**config.mk**
```make
export PLATFORM = ihp-sg13g2
export DESIGN_NAME = reg_xfer_seq
export DESIGN_NICKNAME = d
export VERILOG_FILES = /design/src/rtl/reg_xfer_seq_pkg.sv /design/src/rtl/reg_xfer_seq_alu.sv /design/src/rtl/reg_xfer_seq.sv
export SDC_FILE = /design/constraint.sdc
export NUM_CORES = 1
export LEC_CHECK = 0
export BUFFER_PORTS_ARGS = -buffer_cell sg13g2_buf_2
export CAP_MARGIN = 10
export CORE_AREA = 18 18 123 126
export DETAILED_ROUTE_END_ITERATION = 10
export DIE_AREA = 0 0 141 144
export PLACE_DENSITY = 0.68
export SLEW_MARGIN = 15
export SYNTH_ARGS = -nofsm -noshare
export SYNTH_HDL_FRONTEND = slang
export SYNTH_SLANG_ARGS = --single-unit
```
**constraint.sdc**
```tcl
create_clock -name clk -period 1.48 [get_ports clk]
set_input_delay 0.222 -clock clk [delete_from_list [all_inputs] [get_ports clk]]
set_output_delay 0.222 -clock clk [all_outputs]
set_load 0.01 [all_outputs]
```
**src/rtl/reg_xfer_seq_pkg.sv**
```systemverilog
// Shared definitions for the register-transfer sequencer.
// Holds the operation encodings, the FSM state type and the default
// datapath/index widths used by reg_xfer_seq and xfer_alu.
package reg_xfer_seq_pkg;

  localparam int WIDTH_DEF = 8;
  localparam int AW_DEF    = 3;

  localparam logic [1:0] OP_MOVI = 2'b00;
  localparam logic [1:0] OP_COPY = 2'b01;
  localparam logic [1:0] OP_ADD  = 2'b10;
  localparam logic [1:0] OP_SUB  = 2'b11;

  typedef enum logic [2:0] {
    S_IDLE = 3'd0,
    S_RDA  = 3'd1,
    S_RDB  = 3'd2,
    S_WB   = 3'd3,
    S_DONE = 3'd4
  } state_t;

  function automatic logic is_arith(input logic [1:0] op);
    return (op == OP_ADD) || (op == OP_SUB);
  endfunction

endpackage

```
**src/rtl/reg_xfer_seq_alu.sv**
```systemverilog
// Add/subtract datapath for the register-transfer sequencer.
// Ports:
//   a, b    : operands (WIDTH bits, unsigned)
//   sub     : 0 = a + b, 1 = a - b
//   result  : low WIDTH bits of the sum/difference
//   carry   : add carry-out, or subtract borrow (1 when a < b)
module xfer_alu #(
  parameter int WIDTH = 8
) (
  input  logic [WIDTH-1:0] a,
  input  logic [WIDTH-1:0] b,
  input  logic             sub,
  output logic [WIDTH-1:0] result,
  output logic             carry
);

  logic [WIDTH:0] ext;

  // Extending both operands by one zero bit makes bit WIDTH the carry for
  // addition and the borrow (wrap below zero) for subtraction.
  always_comb begin
    if (sub) ext = {1'b0, a} - {1'b0, b};
    else     ext = {1'b0, a} + {1'b0, b};
  end

  assign result = ext[WIDTH-1:0];
  assign carry  = ext[WIDTH];

endmodule

```
**src/rtl/reg_xfer_seq.sv**
```systemverilog
// Register-transfer sequencer: accepts one MOVI/COPY/ADD/SUB request at a
// time, reads up to two operands from an external register bank through
// sel/rd_data, then issues exactly one write through load_en/load/wr_data.
// Ports:
//   clk, rst           : clock, synchronous active-low reset
//   start, op          : request pulse (taken only in IDLE) and operation
//   src_a, src_b, dst  : source/destination register indices
//   imm                : immediate for MOVI
//   rd_data / sel      : bank read data / read select
//   load_en, load,
//   wr_data            : bank write strobe, index, data (WB only)
//   busy, done         : not-idle flag, one-cycle completion pulse
//   carry              : carry/borrow of the last ADD/SUB
module reg_xfer_seq
  import reg_xfer_seq_pkg::*;
#(
  parameter int WIDTH = WIDTH_DEF,
  parameter int AW    = AW_DEF
) (
  input  logic             clk,
  input  logic             rst,
  input  logic             start,
  input  logic [1:0]       op,
  input  logic [AW-1:0]    src_a,
  input  logic [AW-1:0]    src_b,
  input  logic [AW-1:0]    dst,
  input  logic [WIDTH-1:0] imm,
  input  logic [WIDTH-1:0] rd_data,
  output logic [AW-1:0]    sel,
  output logic             load_en,
  output logic [AW-1:0]    load,
  output logic [WIDTH-1:0] wr_data,
  output logic             busy,
  output logic             done,
  output logic             carry
);

  state_t           state, state_next;
  logic [1:0]       op_q;
  logic [AW-1:0]    src_a_q, src_b_q, dst_q;
  logic [WIDTH-1:0] imm_q, op_a, op_b;
  logic             carry_q;
  logic [WIDTH-1:0] alu_result;
  logic             alu_carry;

  xfer_alu #(.WIDTH(WIDTH)) u_alu (
    .a      (op_a),
    .b      (op_b),
    .sub    (op_q == OP_SUB),
    .result (alu_result),
    .carry  (alu_carry)
  );

  always_ff @(posedge clk) begin
    if (!rst) begin
      state   <= S_IDLE;
      op_q    <= '0;
      src_a_q <= '0;
      src_b_q <= '0;
      dst_q   <= '0;
      imm_q   <= '0;
      op_a    <= '0;
      op_b    <= '0;
      carry_q <= 1'b0;
    end else begin
      state <= state_next;
      if (state == S_IDLE && start) begin
        op_q    <= op;
        src_a_q <= src_a;
        src_b_q <= src_b;
        dst_q   <= dst;
        imm_q   <= imm;
      end
      if (state == S_RDA) op_a <= rd_data;
      if (state == S_RDB) op_b <= rd_data;
      if (state == S_WB && is_arith(op_q)) carry_q <= alu_carry;
    end
  end

  always_comb begin
    state_next = state;
    sel        = '0;
    load_en    = 1'b0;
    load       = '0;
    wr_data    = '0;
    busy       = (state != S_IDLE);
    done       = 1'b0;
    carry      = carry_q;
    case (state)
      S_IDLE: begin
        if (start) state_next = (op == OP_MOVI) ? S_WB : S_RDA;
      end
      S_RDA: begin
        sel        = src_a_q;
        state_next = (op_q == OP_COPY) ? S_WB : S_RDB;
      end
      S_RDB: begin
        sel        = src_b_q;
        state_next = S_WB;
      end
      S_WB: begin
        load_en = 1'b1;
        load    = dst_q;
        case (op_q)
          OP_MOVI: wr_data = imm_q;
          OP_COPY: wr_data = op_a;
          default: wr_data = alu_result;
        endcase
        // Present the new carry during the write cycle itself; the register
        // takes it at the end of WB and holds it afterwards.
        if (is_arith(op_q)) carry = alu_carry;
        state_next = S_DONE;
      end
      S_DONE: begin
        done       = 1'b1;
        state_next = S_IDLE;
      end
      default: state_next = S_IDLE;
    endcase
  end

endmodule

```
==> results.ini, run 1 <==
[outcome]
status = finished, violations left
violations = setup timing

[worst_setup_path]
critPathKind = flip-flop to primary output
cp.required_ns = 1.26
cp_max_fo = 5
cp.arrival_ns = 1.78
start_kind = flip-flop
reg2reg_depth = 12
endpoint_kind = primary output

[clock_tree]
clock-root-buffer = buf_4
cts_tree = built
clk_latency_ns = 0.23
cts.clk_slew.worst_paths_ns = 0.05
clockBufferDepth = 2
numClockSinks = 39
cts_buffers = 9
h-tree-depth = 3
ctsHoldBuffers = 0

[synth]
yosys-top-cells-area = dfrbpq_1 41%, mux2_1 9.3%, a21oi_1 6.2%
yosysWarnings = 1
synth_cell_types = 28
synthCells = 318
post-synth-top-area-fraction = 0.409
ys_seq_area_frac = 0.409
ys_ff_latch = 39
synth.largest_area_cell = dfrbpq_1
synth.cell_area_sq_mm = 0.00468
syn_avg_cell_area_sq_um = 14.7

[route]
vias_per_cell = 5.23
dr.pass1.iters = 4
drc = 0
wl_um = 9830
routed-via-count = 2519
drt_iter0_markers = 147
routedWlPerCell_um = 20.4
drtAntennaViolNets = 0

[worst_hold_path]
hp-class = input port to flip-flop
worstHoldPathCells = 3

[floorplan]
coreArea_sq_mm = 0.0111
fp.dieH_um = 144
start_util = 0.422
fp-row-count = 28
die_x_um = 141
die_area_sq_mm = 0.0203
tap_cells = 0
io_pins = 48

[layout]
mostFrequentLayoutCells = 71 x buf_1, 56 x buf_2, 39 x tiehi, 35 x dfrbpq_1, 33 x nand2_1
fin_util = 0.552
area_delta_synth_final_pct = 30.8
drive_above_1_share = 0.180
fin_cells = 482
fillers = 644
diodes = 0
final_common_cell = buf_1
nets = 507

[sta]
rsz0062_at_grt = yes
hold_viol = 0
setup_slack_ns = -0.527
min_period_ns = 2.01
drv_slew = 0
slew_headroom = 0.912
fmax_mhz = 498
max_slew.worst_pin.slew_ns = 0.222
fin_skew_ns = 0.00516
drv_fanout = 0
post-route-period-util = 1.36
finalSetupViolCount = 9

[grt]
grt_pass1_wl_um = 15500
grtUsageTotal = 0.0673
grt_pass1_vias = 2508
grt_overflow_total = 0
antenna_found_initial = 0
grt_max_degree = 9

[placement]
globalplace.congestion = 0.523
hpwl_um = 7700
placed_cells = 455
io_buffers = 47

[job]
drv_cap = 0

[power_and_ir_drop]
peakVddDrop_mv = 6.13
leakagePower_uw = 0.338
p_per_area_mw_per_mm2 = 479
power_uw = 2930

[repair_timing]
action	4_1_cts	5_1_grt
resized for setup	9	13
endpoints found under the setup margin	12	16
pin swaps	14	9
setup buffers	8	3
[per-layer routing]
metal	wire, um	global-route usage	vias up
Metal1	-	-	1384
Metal2	5610	0.182	1077
Metal3	3890	0.0960	58
Metal4	329	0.000669	0
Metal5	0	0	-
[logic make-up (layout without fill, tap and decap cells)]
family / Yosys count / after routing / share of synthesized area
multiplexers: 24 / 24 / 0.0931
buffers and inverters: 29 / 155 / 0.0470
flip-flops: 39 / 39 / 0.409
AND/OR/NAND/NOR: 145 / 145 / 0.265
AO/OA/AOI/OAI: 63 / 63 / 0.132
other: 1 / 39 / 0.00155
XOR/XNOR: 17 / 17 / 0.0528
[where the power goes]
part           total [uW]  switching (uW)  internal (uW)
clock network         529             258            270
registers            1580            50.8           1530
logic                 815             405            410
total                2930             714           2210
[sequential cells by signal, summed over array words and instances, names as in the netlist]
register	count
carry_q	1
op_b	8
src_a_q	3
state	3
op_a	8
src_b_q	3
dst_q	3
op_q	2
imm_q	8
[area by class of cell]
type,count,area (sq um),share of cell area
Multi-Input combinational cell,249,2590,0.424
Sequential cell,39,1920,0.313
Timing Repair Buffer,125,1070,0.174
Tie cell,39,283,0.0463
Clock buffer,15,174,0.0285
Inverter,14,78.0,0.0128
Clock inverter,1,5.44,0.000890
[synthesized netlist by cell type, drive strengths merged]
| library cell | n |
|---|---|
| and2 | 29 |
| and3 | 2 |
| a221oi | 4 |
| or2 | 3 |
| nor2 | 27 |
| inv | 14 |
| xor2 | 3 |
| a21o | 2 |
| or4 | 1 |
| tiehi | 1 |
| dfrbpq | 39 |
| nand2b | 24 |
| nand4 | 5 |
| a22oi | 5 |
| and4 | 1 |
| buf | 15 |
| nor2b | 4 |
| mux2 | 24 |
| nand3 | 5 |
| a21oi | 33 |
| xnor2 | 14 |
| nor3 | 6 |
| o21ai | 19 |
| or3 | 3 |
| nand2 | 35 |
[worst paths after layout]
path,slack [ns],endpoint,from
hold / removal,0.16,op_a[2]$_SDFFE_PN0P_,rd_data[2]
hold reg to reg,0.33,carry_q$_SDFFE_PN0P_,carry_q$_SDFFE_PN0P_
setup reg to reg,-0.21,carry_q$_SDFFE_PN0P_,op_b[0]$_SDFFE_PN0P_
setup / recovery,-0.53,carry,op_b[0]$_SDFFE_PN0P_
[worst max-delay path, cell delays in order (launching register included)]
cell	delay [ns]
dfrbpq_2	0.21
or3_1	0.17
a221oi_1	0.16
buf_2	0.14
nand3_1	0.09
a21oi_2	0.08
or4_1	0.12
a21oi_2	0.07
buf_1	0.09
o21ai_1	0.09
nand4_1	0.17
nor2_1	0.08
buf_2	0.10
[through the flow]
step | hold slack [ns] | TNS (ns) | instance area [sq um] | setup slack (ns)
after detailed placement | 0.326 | -1.06 | 5740 | -0.226
after global placement | 0.310 | -0.673 | 5740 | -0.161
after CTS | 0.155 | -2.97 | 6010 | -0.477
after global routing | 0.146 | -4.63 | 6120 | -0.676
final | 0.163 | -3.33 | 6120 | -0.527
after floorplan | 0.294 | -0.627 | 4960 | -0.187
Note: power is estimated with default switching activity, not from simulation.
==> inputs of run 2 (changes only) <==
--- a/config.mk
+++ b/config.mk
@@ -7,10 +7,12 @@
 export LEC_CHECK = 0
 export BUFFER_PORTS_ARGS = -buffer_cell sg13g2_buf_2
 export CAP_MARGIN = 10
-export CORE_AREA = 18 18 123 126
+export CELL_PAD_IN_SITES_DETAIL_PLACEMENT = 0
+export CELL_PAD_IN_SITES_GLOBAL_PLACEMENT = 1
+export CORE_AREA = 18 18 128 131
 export DETAILED_ROUTE_END_ITERATION = 10
-export DIE_AREA = 0 0 141 144
-export PLACE_DENSITY = 0.68
+export DIE_AREA = 0 0 146 149
+export PLACE_DENSITY = 0.78
 export SLEW_MARGIN = 15
 export SYNTH_ARGS = -nofsm -noshare
 export SYNTH_HDL_FRONTEND = slang
==> run 2 against run 1 <==
The flow still finishes with violations (setup timing). Register-to-register slack improved by 0.04 ns. Routed wire length fell by 4.7%. Die area rose by 7.1%. Final area fell by 0.33%. Total power barely moved. Worst setup slack got worse by 0.0023 ns. Maximum frequency fell by 0.11%. Combinational power rose by 0.7%. Sequential power barely moved. Via count fell by 2.4%. Flip-flop and latch count did not move. Non-clock buffer count rose by 1. Critical path type unchanged. Critical endpoint is now wr_data[7].
==> results.ini, run 2 (synthesis gave the netlist of run 1 again) <==
[outcome]
status = finished, violations left  ; unchanged
violations = setup timing  ; unchanged

[route]
drt_iter0_markers = 87  ; was 147
wl_um = 9370  ; was 9830 um
dr.pass1.iters = 4  ; unchanged
vias_per_cell = 5.10  ; was 5.23
drc = 0  ; unchanged
drtAntennaViolNets = 0  ; unchanged
routedWlPerCell_um = 19.4  ; was 20.4 um
routed-via-count = 2459  ; was 2519

[worst_setup_path]
r2r_end = carry_q$_SDFFE_PN0P_  ; unchanged
endpoint_kind = primary output  ; unchanged
path_depth = 12  ; unchanged
path_cells = buf_8 -> nand2b_1 -> and2_1 -> o21ai_1 -> a21oi_1 -> or4_1 -> a21o_1 -> buf_1 -> o21ai_1 -> o21ai_1 -> and4_1 -> buf_2  ; was or3_1 -> a221oi_1 -> buf_2 -> nand3_1 -> a21oi_2 -> or4_1 -> a21oi_2 -> buf_1 -> o21ai_1 -> nand4_1 -> nor2_1 -> buf_2
cp.required_ns = 1.26  ; about the same
max_stage_delay_ns = 0.27  ; was 0.21 ns
cp.arrival_ns = 1.79  ; was 1.78 ns
crit_slowest_cell = or4_1  ; was dfrbpq_2
cp_top_family = compound AO/OA/AOI/OAI gates  ; was simple AND/OR/NAND/NOR gates
r2r-start = op_b[0]$_SDFFE_PN0P_  ; unchanged
startpoint = op_b[0]$_SDFFE_PN0P_  ; unchanged
ff2ff_setup_slack_ns = -0.17  ; was -0.21 ns
start_kind = flip-flop  ; unchanged
cp-endpoint = wr_data[7]  ; was carry
reg2reg_depth = 11  ; was 12
critPathKind = flip-flop to primary output  ; unchanged
crit_top_cell = o21ai_1
critPathBufInv = 3  ; unchanged
cp_max_fo = 6  ; was 5

[clock_tree]
clock-root-buffer = buf_4  ; unchanged
clk_latency_ns = 0.23  ; about the same
numClockSinks = 39  ; unchanged
cts_tree = built  ; unchanged
cts.clk_slew.worst_paths_ns = 0.04  ; was 0.05 ns
ctsHoldBuffers = 0  ; unchanged
cts_buffers = 9  ; unchanged
h-tree-depth = 3  ; unchanged
clockBufferDepth = 2  ; unchanged

[power_and_ir_drop]
p_per_area_mw_per_mm2 = 480  ; was 479 mW/mm^2
clkPwrFrac = 0.178  ; was 0.181
p_seq_frac = 0.542  ; was 0.541
internal-power_uw = 2220  ; was 2210 uW
leakagePower_uw = 0.392  ; was 0.338 uW
p_sw_uw = 709  ; was 714 uW
power_frac_comb = 0.281  ; was 0.278
peakVddDrop_mv = 6.31  ; was 6.13 mV
switching_share = 0.242  ; was 0.244

[sta]
max_slew.worst_pin.slew_ns = 0.232  ; was 0.222 ns
hold_viol = 0  ; unchanged
fmax_mhz = 498  ; about the same
fin_skew_ns = 0.00748  ; was 0.00516 ns
drv_slew = 0  ; unchanged
min_period_ns = 2.01  ; about the same
post-route-period-util = 1.36  ; about the same
drv_fanout = 0  ; unchanged
whs_ns = 0.170  ; was 0.163 ns
setup_tns_ns = -3.00  ; was -3.33 ns
setup_slack_ns = -0.529  ; was -0.527 ns
slew_headroom = 0.907  ; was 0.912
finalSetupViolCount = 8  ; was 9
rsz0062_at_grt = yes  ; unchanged

[floorplan]
die_x_um = 146  ; was 141 um
io_pins = 48  ; unchanged
fp.dieH_um = 149  ; was 144 um
die_area_sq_mm = 0.0218  ; was 0.0203 sq mm
fp-row-count = 29  ; was 28
coreArea_sq_mm = 0.0120  ; was 0.0111 sq mm
tap_cells = 0  ; unchanged
start_util = 0.390  ; was 0.422

[layout]
area_delta_synth_final_pct = 30.4  ; was 30.8%
diodes = 0  ; unchanged
mostFrequentLayoutCells = 71 x buf_1, 58 x buf_2, 39 x tiehi, 34 x nand2_1, 32 x dfrbpq_1  ; was 71 x buf_1, 56 x buf_2, 39 x tiehi, 35 x dfrbpq_1, 33 x nand2_1
reg_top3 = imm_q x8, op_a x8, op_b x8  ; unchanged
final_common_cell = buf_1  ; unchanged
drive_above_1_share = 0.185  ; was 0.180
fin_area_sq_mm = 0.00610  ; was 0.00612 sq mm
nets = 508  ; was 507
fin_util = 0.508  ; was 0.552
fillers = 732  ; was 644

[worst_hold_path]
worstHoldPathCells = 3  ; unchanged
hp-class = input port to flip-flop  ; unchanged

[placement]
globalplace.congestion = 0.518  ; was 0.523
place_ws_ns = -0.254  ; was -0.226 ns
io_buffers = 47  ; unchanged
place_area_sq_mm = 0.00576  ; was 0.00574 sq mm
hpwl_um = 7480  ; was 7700 um

[grt]
grt_pass1_wl_um = 14800  ; was 15500 um
grt_max_degree = 9  ; unchanged
grtUsageTotal = 0.0594  ; was 0.0673
grt_pass1_vias = 2568  ; was 2508
antenna_found_initial = 0  ; unchanged
grt_overflow_total = 0  ; unchanged

[job]
drv_cap = 0  ; unchanged

-- run 2: cell types whose count changed in the layout (fill, tap and decap cells not counted) --
| cell | before | now |
|---|---|---|
| a21oi_1 | 28 | 30 |
| nand2_2 | 2 | 1 |
| dfrbpq_2 | 4 | 7 |
| nor2_2 | 3 | 2 |
| dfrbpq_1 | 35 | 32 |
| nor3_1 | 4 | 1 |
| a21oi_2 | 5 | 3 |
| nand2_1 | 33 | 34 |
| nor3_2 | 2 | 5 |
| nor2_1 | 24 | 25 |
| buf_8 | 3 | 1 |
| buf_2 | 56 | 58 |
-- run 2: worst min-delay path by stage --
stage / startpoint / slack (ns) / endpoint
3_3_place_gp: state[0]$_SDFFE_PN0P_ / 0.31 / state[0]$_SDFFE_PN0P_
6_report: rd_data[4] / 0.17 / op_a[4]$_SDFFE_PN0P_
5_1_grt: rd_data[4] / 0.14 / op_a[4]$_SDFFE_PN0P_
2_1_floorplan: state[0]$_SDFFE_PN0P_ / 0.29 / state[0]$_SDFFE_PN0P_
3_5_place_dp: state[0]$_SDFFE_PN0P_ / 0.32 / state[0]$_SDFFE_PN0P_
4_1_cts: rd_data[4] / 0.15 / op_a[4]$_SDFFE_PN0P_
-- run 2: stage by stage --
step	instances	total power [uW]
2_1_floorplan	356	2120
3_5_place_dp	454	2370
4_1_cts	474	2910
5_1_grt	482	3090
6_report	482	2930
3_3_place_gp	454	2360
-- run 2: final cells by class --
type / count / area, sq um / share of cell area
Inverter: 14 / 78.0 / 0.0128
Sequential cell: 39 / 1920 / 0.315
Clock buffer: 14 / 167 / 0.0274
Tie cell: 39 / 283 / 0.0464
Multi-Input combinational cell: 249 / 2600 / 0.426
Clock inverter: 1 / 5.44 / 0.000893
Timing Repair Buffer: 126 / 1040 / 0.171
-- run 2: worst register-to-register path, stage delays in order (launching register included) --
cell and delay (ns):
dfrbpq_2 0.20, buf_8 0.08, nand2b_1 0.07, and2_1 0.09, o21ai_1 0.18, a21oi_1 0.11, or4_1 0.27, a21o_1 0.15
nand4_1 0.06, nand4_1 0.16, buf_1 0.11, nor3_2 0.06
-- run 2: timing repair --
item                                    4_1_cts  5_1_grt
pin swaps                                    10       15
endpoints found under the hold margin         0        0
resized for setup                             6       16
endpoints found under the setup margin        8       16
setup buffers                                 6       11
-- run 2: metal layers --
metal	global-route usage	wire, um	vias to the layer above
Metal1	-	-	1387
Metal2	0.152	5280	1051
Metal3	0.0933	4000	21
Metal4	0.000219	89	0
Metal5	0	0	-
-- run 2: power groups by stage --
stage | logic [uW] | registers, uW | clock network (uW)
2_1_floorplan | 536 | 1580 | 0
3_3_place_gp | 759 | 1600 | 0
3_5_place_dp | 769 | 1600 | 0
4_1_cts | 786 | 1580 | 540
5_1_grt | 910 | 1590 | 586
6_report | 821 | 1590 | 520
==> inputs of run 3 (changes only) <==
--- a/config.mk
+++ b/config.mk
@@ -9,10 +9,11 @@
 export CAP_MARGIN = 10
 export CELL_PAD_IN_SITES_DETAIL_PLACEMENT = 0
 export CELL_PAD_IN_SITES_GLOBAL_PLACEMENT = 1
-export CORE_AREA = 18 18 128 131
+export CORE_AREA = 18 18 126 129
+export CTS_BUF_LIST = sg13g2_buf_4
 export DETAILED_ROUTE_END_ITERATION = 10
-export DIE_AREA = 0 0 146 149
-export PLACE_DENSITY = 0.78
+export DIE_AREA = 0 0 144 147
+export PLACE_DENSITY = 0.8
 export SLEW_MARGIN = 15
 export SYNTH_ARGS = -nofsm -noshare
 export SYNTH_HDL_FRONTEND = slang
==> constraint.sdc (replaced) <==
create_clock -name clk -period 1.6 [get_ports clk]
set_input_delay 0.24 -clock clk [delete_from_list [all_inputs] [get_ports clk]]
set_output_delay 0.24 -clock clk [all_outputs]
set_load 0.01 [all_outputs]
==> run 3 against run 2 <==
The flow still finishes with violations (setup timing). Utilization hardly changed. First-iteration DRC count grew 16%. Sequential share of layout area up 0.50 points. Non-clock buffer count down 7. Total power is 9.3% lower. Critical path depth decreased by 1. Routed wire length down 1.0%. Clock skew grew 0.0041 ns. Sequential power shrank 8%. Critical endpoint is now carry.
==> results.ini, run 3 (synthesis gave the netlist of run 1 again) <==
[route]
drtAntennaViolNets = 0  ; unchanged
routed-via-count = 2374  ; was 2459
dr_wl_metal4_um = 76  ; was 89 um
drc = 0  ; unchanged
wl_metal3_um = 3900  ; was 4000 um
drt_iter0_markers = 101  ; was 87
dr.pass1.iters = 4  ; unchanged
wl_um = 9280  ; was 9370 um
vias_per_cell = 4.99  ; was 5.10
wirelength_metal2_um = 5300  ; was 5280 um
routedWlPerCell_um = 19.5  ; was 19.4 um

[clock_tree]
cts_tree = built  ; unchanged
ctsHoldBuffers = 0  ; unchanged
numClockSinks = 39  ; unchanged
clk_latency_ns = 0.23  ; about the same
cts.clk_slew.worst_paths_ns = 0.05  ; was 0.04 ns
clock-root-buffer = buf_4  ; unchanged
clockBufferDepth = 2  ; unchanged
cts_buffers = 9  ; unchanged
h-tree-depth = 3  ; unchanged

[layout]
mostFrequentLayoutCells = 61 x buf_1, 57 x buf_2, 39 x tiehi, 34 x nand2_1, 33 x dfrbpq_1  ; was 71 x buf_1, 58 x buf_2, 39 x tiehi, 34 x nand2_1, 32 x dfrbpq_1
fin_area_sq_mm = 0.00600  ; was 0.00610 sq mm
drive_above_1_share = 0.168  ; was 0.185
fillers = 708  ; was 732
multi_input_area_sq_mm = 0.00256  ; was 0.00260 sq mm
diodes = 0  ; unchanged
reg_top3 = imm_q x8, op_a x8, op_b x8  ; unchanged
area_delta_synth_final_pct = 28.2  ; was 30.4%
regArea_sq_mm = 0.00192  ; about the same
final_common_cell = buf_1  ; unchanged
nets = 501  ; was 508

[sta]
drv_slew = 0  ; unchanged
fmax_mhz = 506
hold_viol = 0  ; unchanged
post-route-period-util = 1.24
drv_fanout = 0  ; unchanged
min_period_ns = 1.98
fin_skew_ns = 0.0116  ; was 0.00748 ns
setup_tns_ns = -2.18  ; was -3.00 ns
max_slew.worst_pin.slew_ns = 0.264  ; was 0.232 ns
rsz0062_at_grt = yes  ; unchanged
slew_headroom = 0.895  ; was 0.907
setup_slack_ns = -0.377  ; was -0.529 ns
finalSetupViolCount = 8  ; unchanged

[worst_setup_path]
crit_slowest_cell = or4_1  ; unchanged
endpoint_kind = primary output  ; unchanged
critPathKind = flip-flop to primary output  ; unchanged
cp_max_fo = 6  ; unchanged
critPathBufInv = 2  ; was 3
cp.arrival_ns = 1.74  ; was 1.79 ns
path_cells = and2_2 -> o21ai_1 -> o21ai_1 -> buf_2 -> nor3_2 -> or4_1 -> a21o_1 -> nand4_1 -> nand4_1 -> nor2_1 -> buf_2  ; was buf_8 -> nand2b_1 -> and2_1 -> o21ai_1 -> a21oi_1 -> or4_1 -> a21o_1 -> buf_1 -> o21ai_1 -> o21ai_1 -> and4_1 -> buf_2
start_kind = flip-flop  ; unchanged
cp_top_family = simple AND/OR/NAND/NOR gates  ; was compound AO/OA/AOI/OAI gates
ff2ff_setup_slack_ns = -0.06  ; was -0.17 ns
reg2reg_depth = 11  ; unchanged
cp.required_ns = 1.36  ; was 1.26 ns
r2r_end = carry_q$_SDFFE_PN0P_  ; unchanged
max_stage_delay_ns = 0.23  ; was 0.27 ns
r2r-start = op_q[1]$_SDFFE_PN0P_  ; was op_b[0]$_SDFFE_PN0P_

[outcome]
status = finished, violations left  ; unchanged
violations = setup timing  ; unchanged

[placement]
place_area_sq_mm = 0.00572  ; was 0.00576 sq mm
globalplace.congestion = 0.505  ; was 0.518
io_buffers = 47  ; unchanged
hpwl_um = 7470  ; was 7480 um

[power_and_ir_drop]
peakVddDrop_mv = 6.39  ; was 6.31 mV
power_uw = 2660  ; was 2930 uW
leakagePower_uw = 0.387  ; was 0.392 uW
p_per_area_mw_per_mm2 = 443  ; was 480 mW/mm^2

[job]
drv_cap = 0  ; unchanged

[grt]
grt_pass1_wl_um = 15300  ; was 14800 um
grt_max_degree = 9  ; unchanged
grtUsageTotal = 0.0628  ; was 0.0594
grt_pass1_vias = 2552  ; was 2568
grt_overflow_total = 0  ; unchanged
antenna_found_initial = 0  ; unchanged

[floorplan]
io_pins = 48  ; unchanged
fp-row-count = 29  ; unchanged
coreArea_sq_mm = 0.0118  ; was 0.0120 sq mm
tap_cells = 0  ; unchanged
start_util = 0.397  ; was 0.390
die_area_sq_mm = 0.0212  ; was 0.0218 sq mm
die_x_um = 144  ; was 146 um
fp.dieH_um = 147  ; was 149 um

[worst_hold_path]
holdPathEnd = op_b[3]$_SDFFE_PN0P_  ; was op_a[4]$_SDFFE_PN0P_
hp-class = input port to flip-flop  ; unchanged
min-delay-start = rd_data[3]  ; was rd_data[4]
worstHoldPathCells = 3  ; unchanged

==> run 3: final cells by class <==
type | count | area share
inverter | 14 | 0.0130
clock inverter | 7 | 0.00635
timing repair buffer | 119 | 0.164
multi-input combinational | 249 | 0.427
tie | 39 | 0.0472
clock buffer | 9 | 0.0218
sequential | 39 | 0.320
==> run 3: worst max-delay path by stage <==
stage,to,start,cells past startpoint,slack [ns]
after floorplan,carry,op_q[0]$_SDFFE_PN0P_,11,-0.09
after global placement,wr_data[7],op_b[0]$_SDFFE_PN0P_,11,-0.08
after detailed placement,wr_data[7],op_b[2]$_SDFFE_PN0P_,11,-0.11
after CTS,wr_data[6],op_b[1]$_SDFFE_PN0P_,11,-0.34
after global routing,wr_data[6],op_b[2]$_SDFFE_PN0P_,11,-0.50
final,carry,op_q[1]$_SDFFE_PN0P_,11,-0.38
==> run 3: worst reg2reg max path, delay by kind of cell, from the launching register on <==
kind | cells | stage delay (ns)
AO/OA/AOI/OAI | 3 | 0.39
buffers and inverters | 2 | 0.25
flip-flops | 1 | 0.21
AND/OR/NAND/NOR | 6 | 0.67
==> run 3: report_power, final <==
group / total, uW / switching (uW) / internal (uW)
logic: 724 / 355 / 369
registers: 1470 / 47.6 / 1420
clock network: 464 / 244 / 220
total: 2660 / 646 / 2010
==> run 3: what timing repair did <==
item,4_1_cts,5_1_grt
setup buffers,12,2
endpoints found under the hold margin,0,0
pin swaps,12,14
setup endpoints to repair,8,11
gates resized for setup,10,3
==> run 3: per-stage QoR <==
step                      hold slack [ns]  cells  setup WS, ns  utilization
final                               0.182    476        -0.377        0.509
after CTS                           0.177    476        -0.341        0.508
after detailed placement            0.333    450        -0.107        0.485
after floorplan                     0.294    356       -0.0853            -
after global routing                0.176    476        -0.497        0.509
after global placement              0.313    450       -0.0757        0.485
==> run 3: routing by layer <==
layer,vias up,global-route usage,part of all wire
Metal2,983,0.165,0.57
Metal5,-,0,0
Metal1,1373,-,-
Metal3,18,0.0956,0.42
Metal4,0,0,0.0082
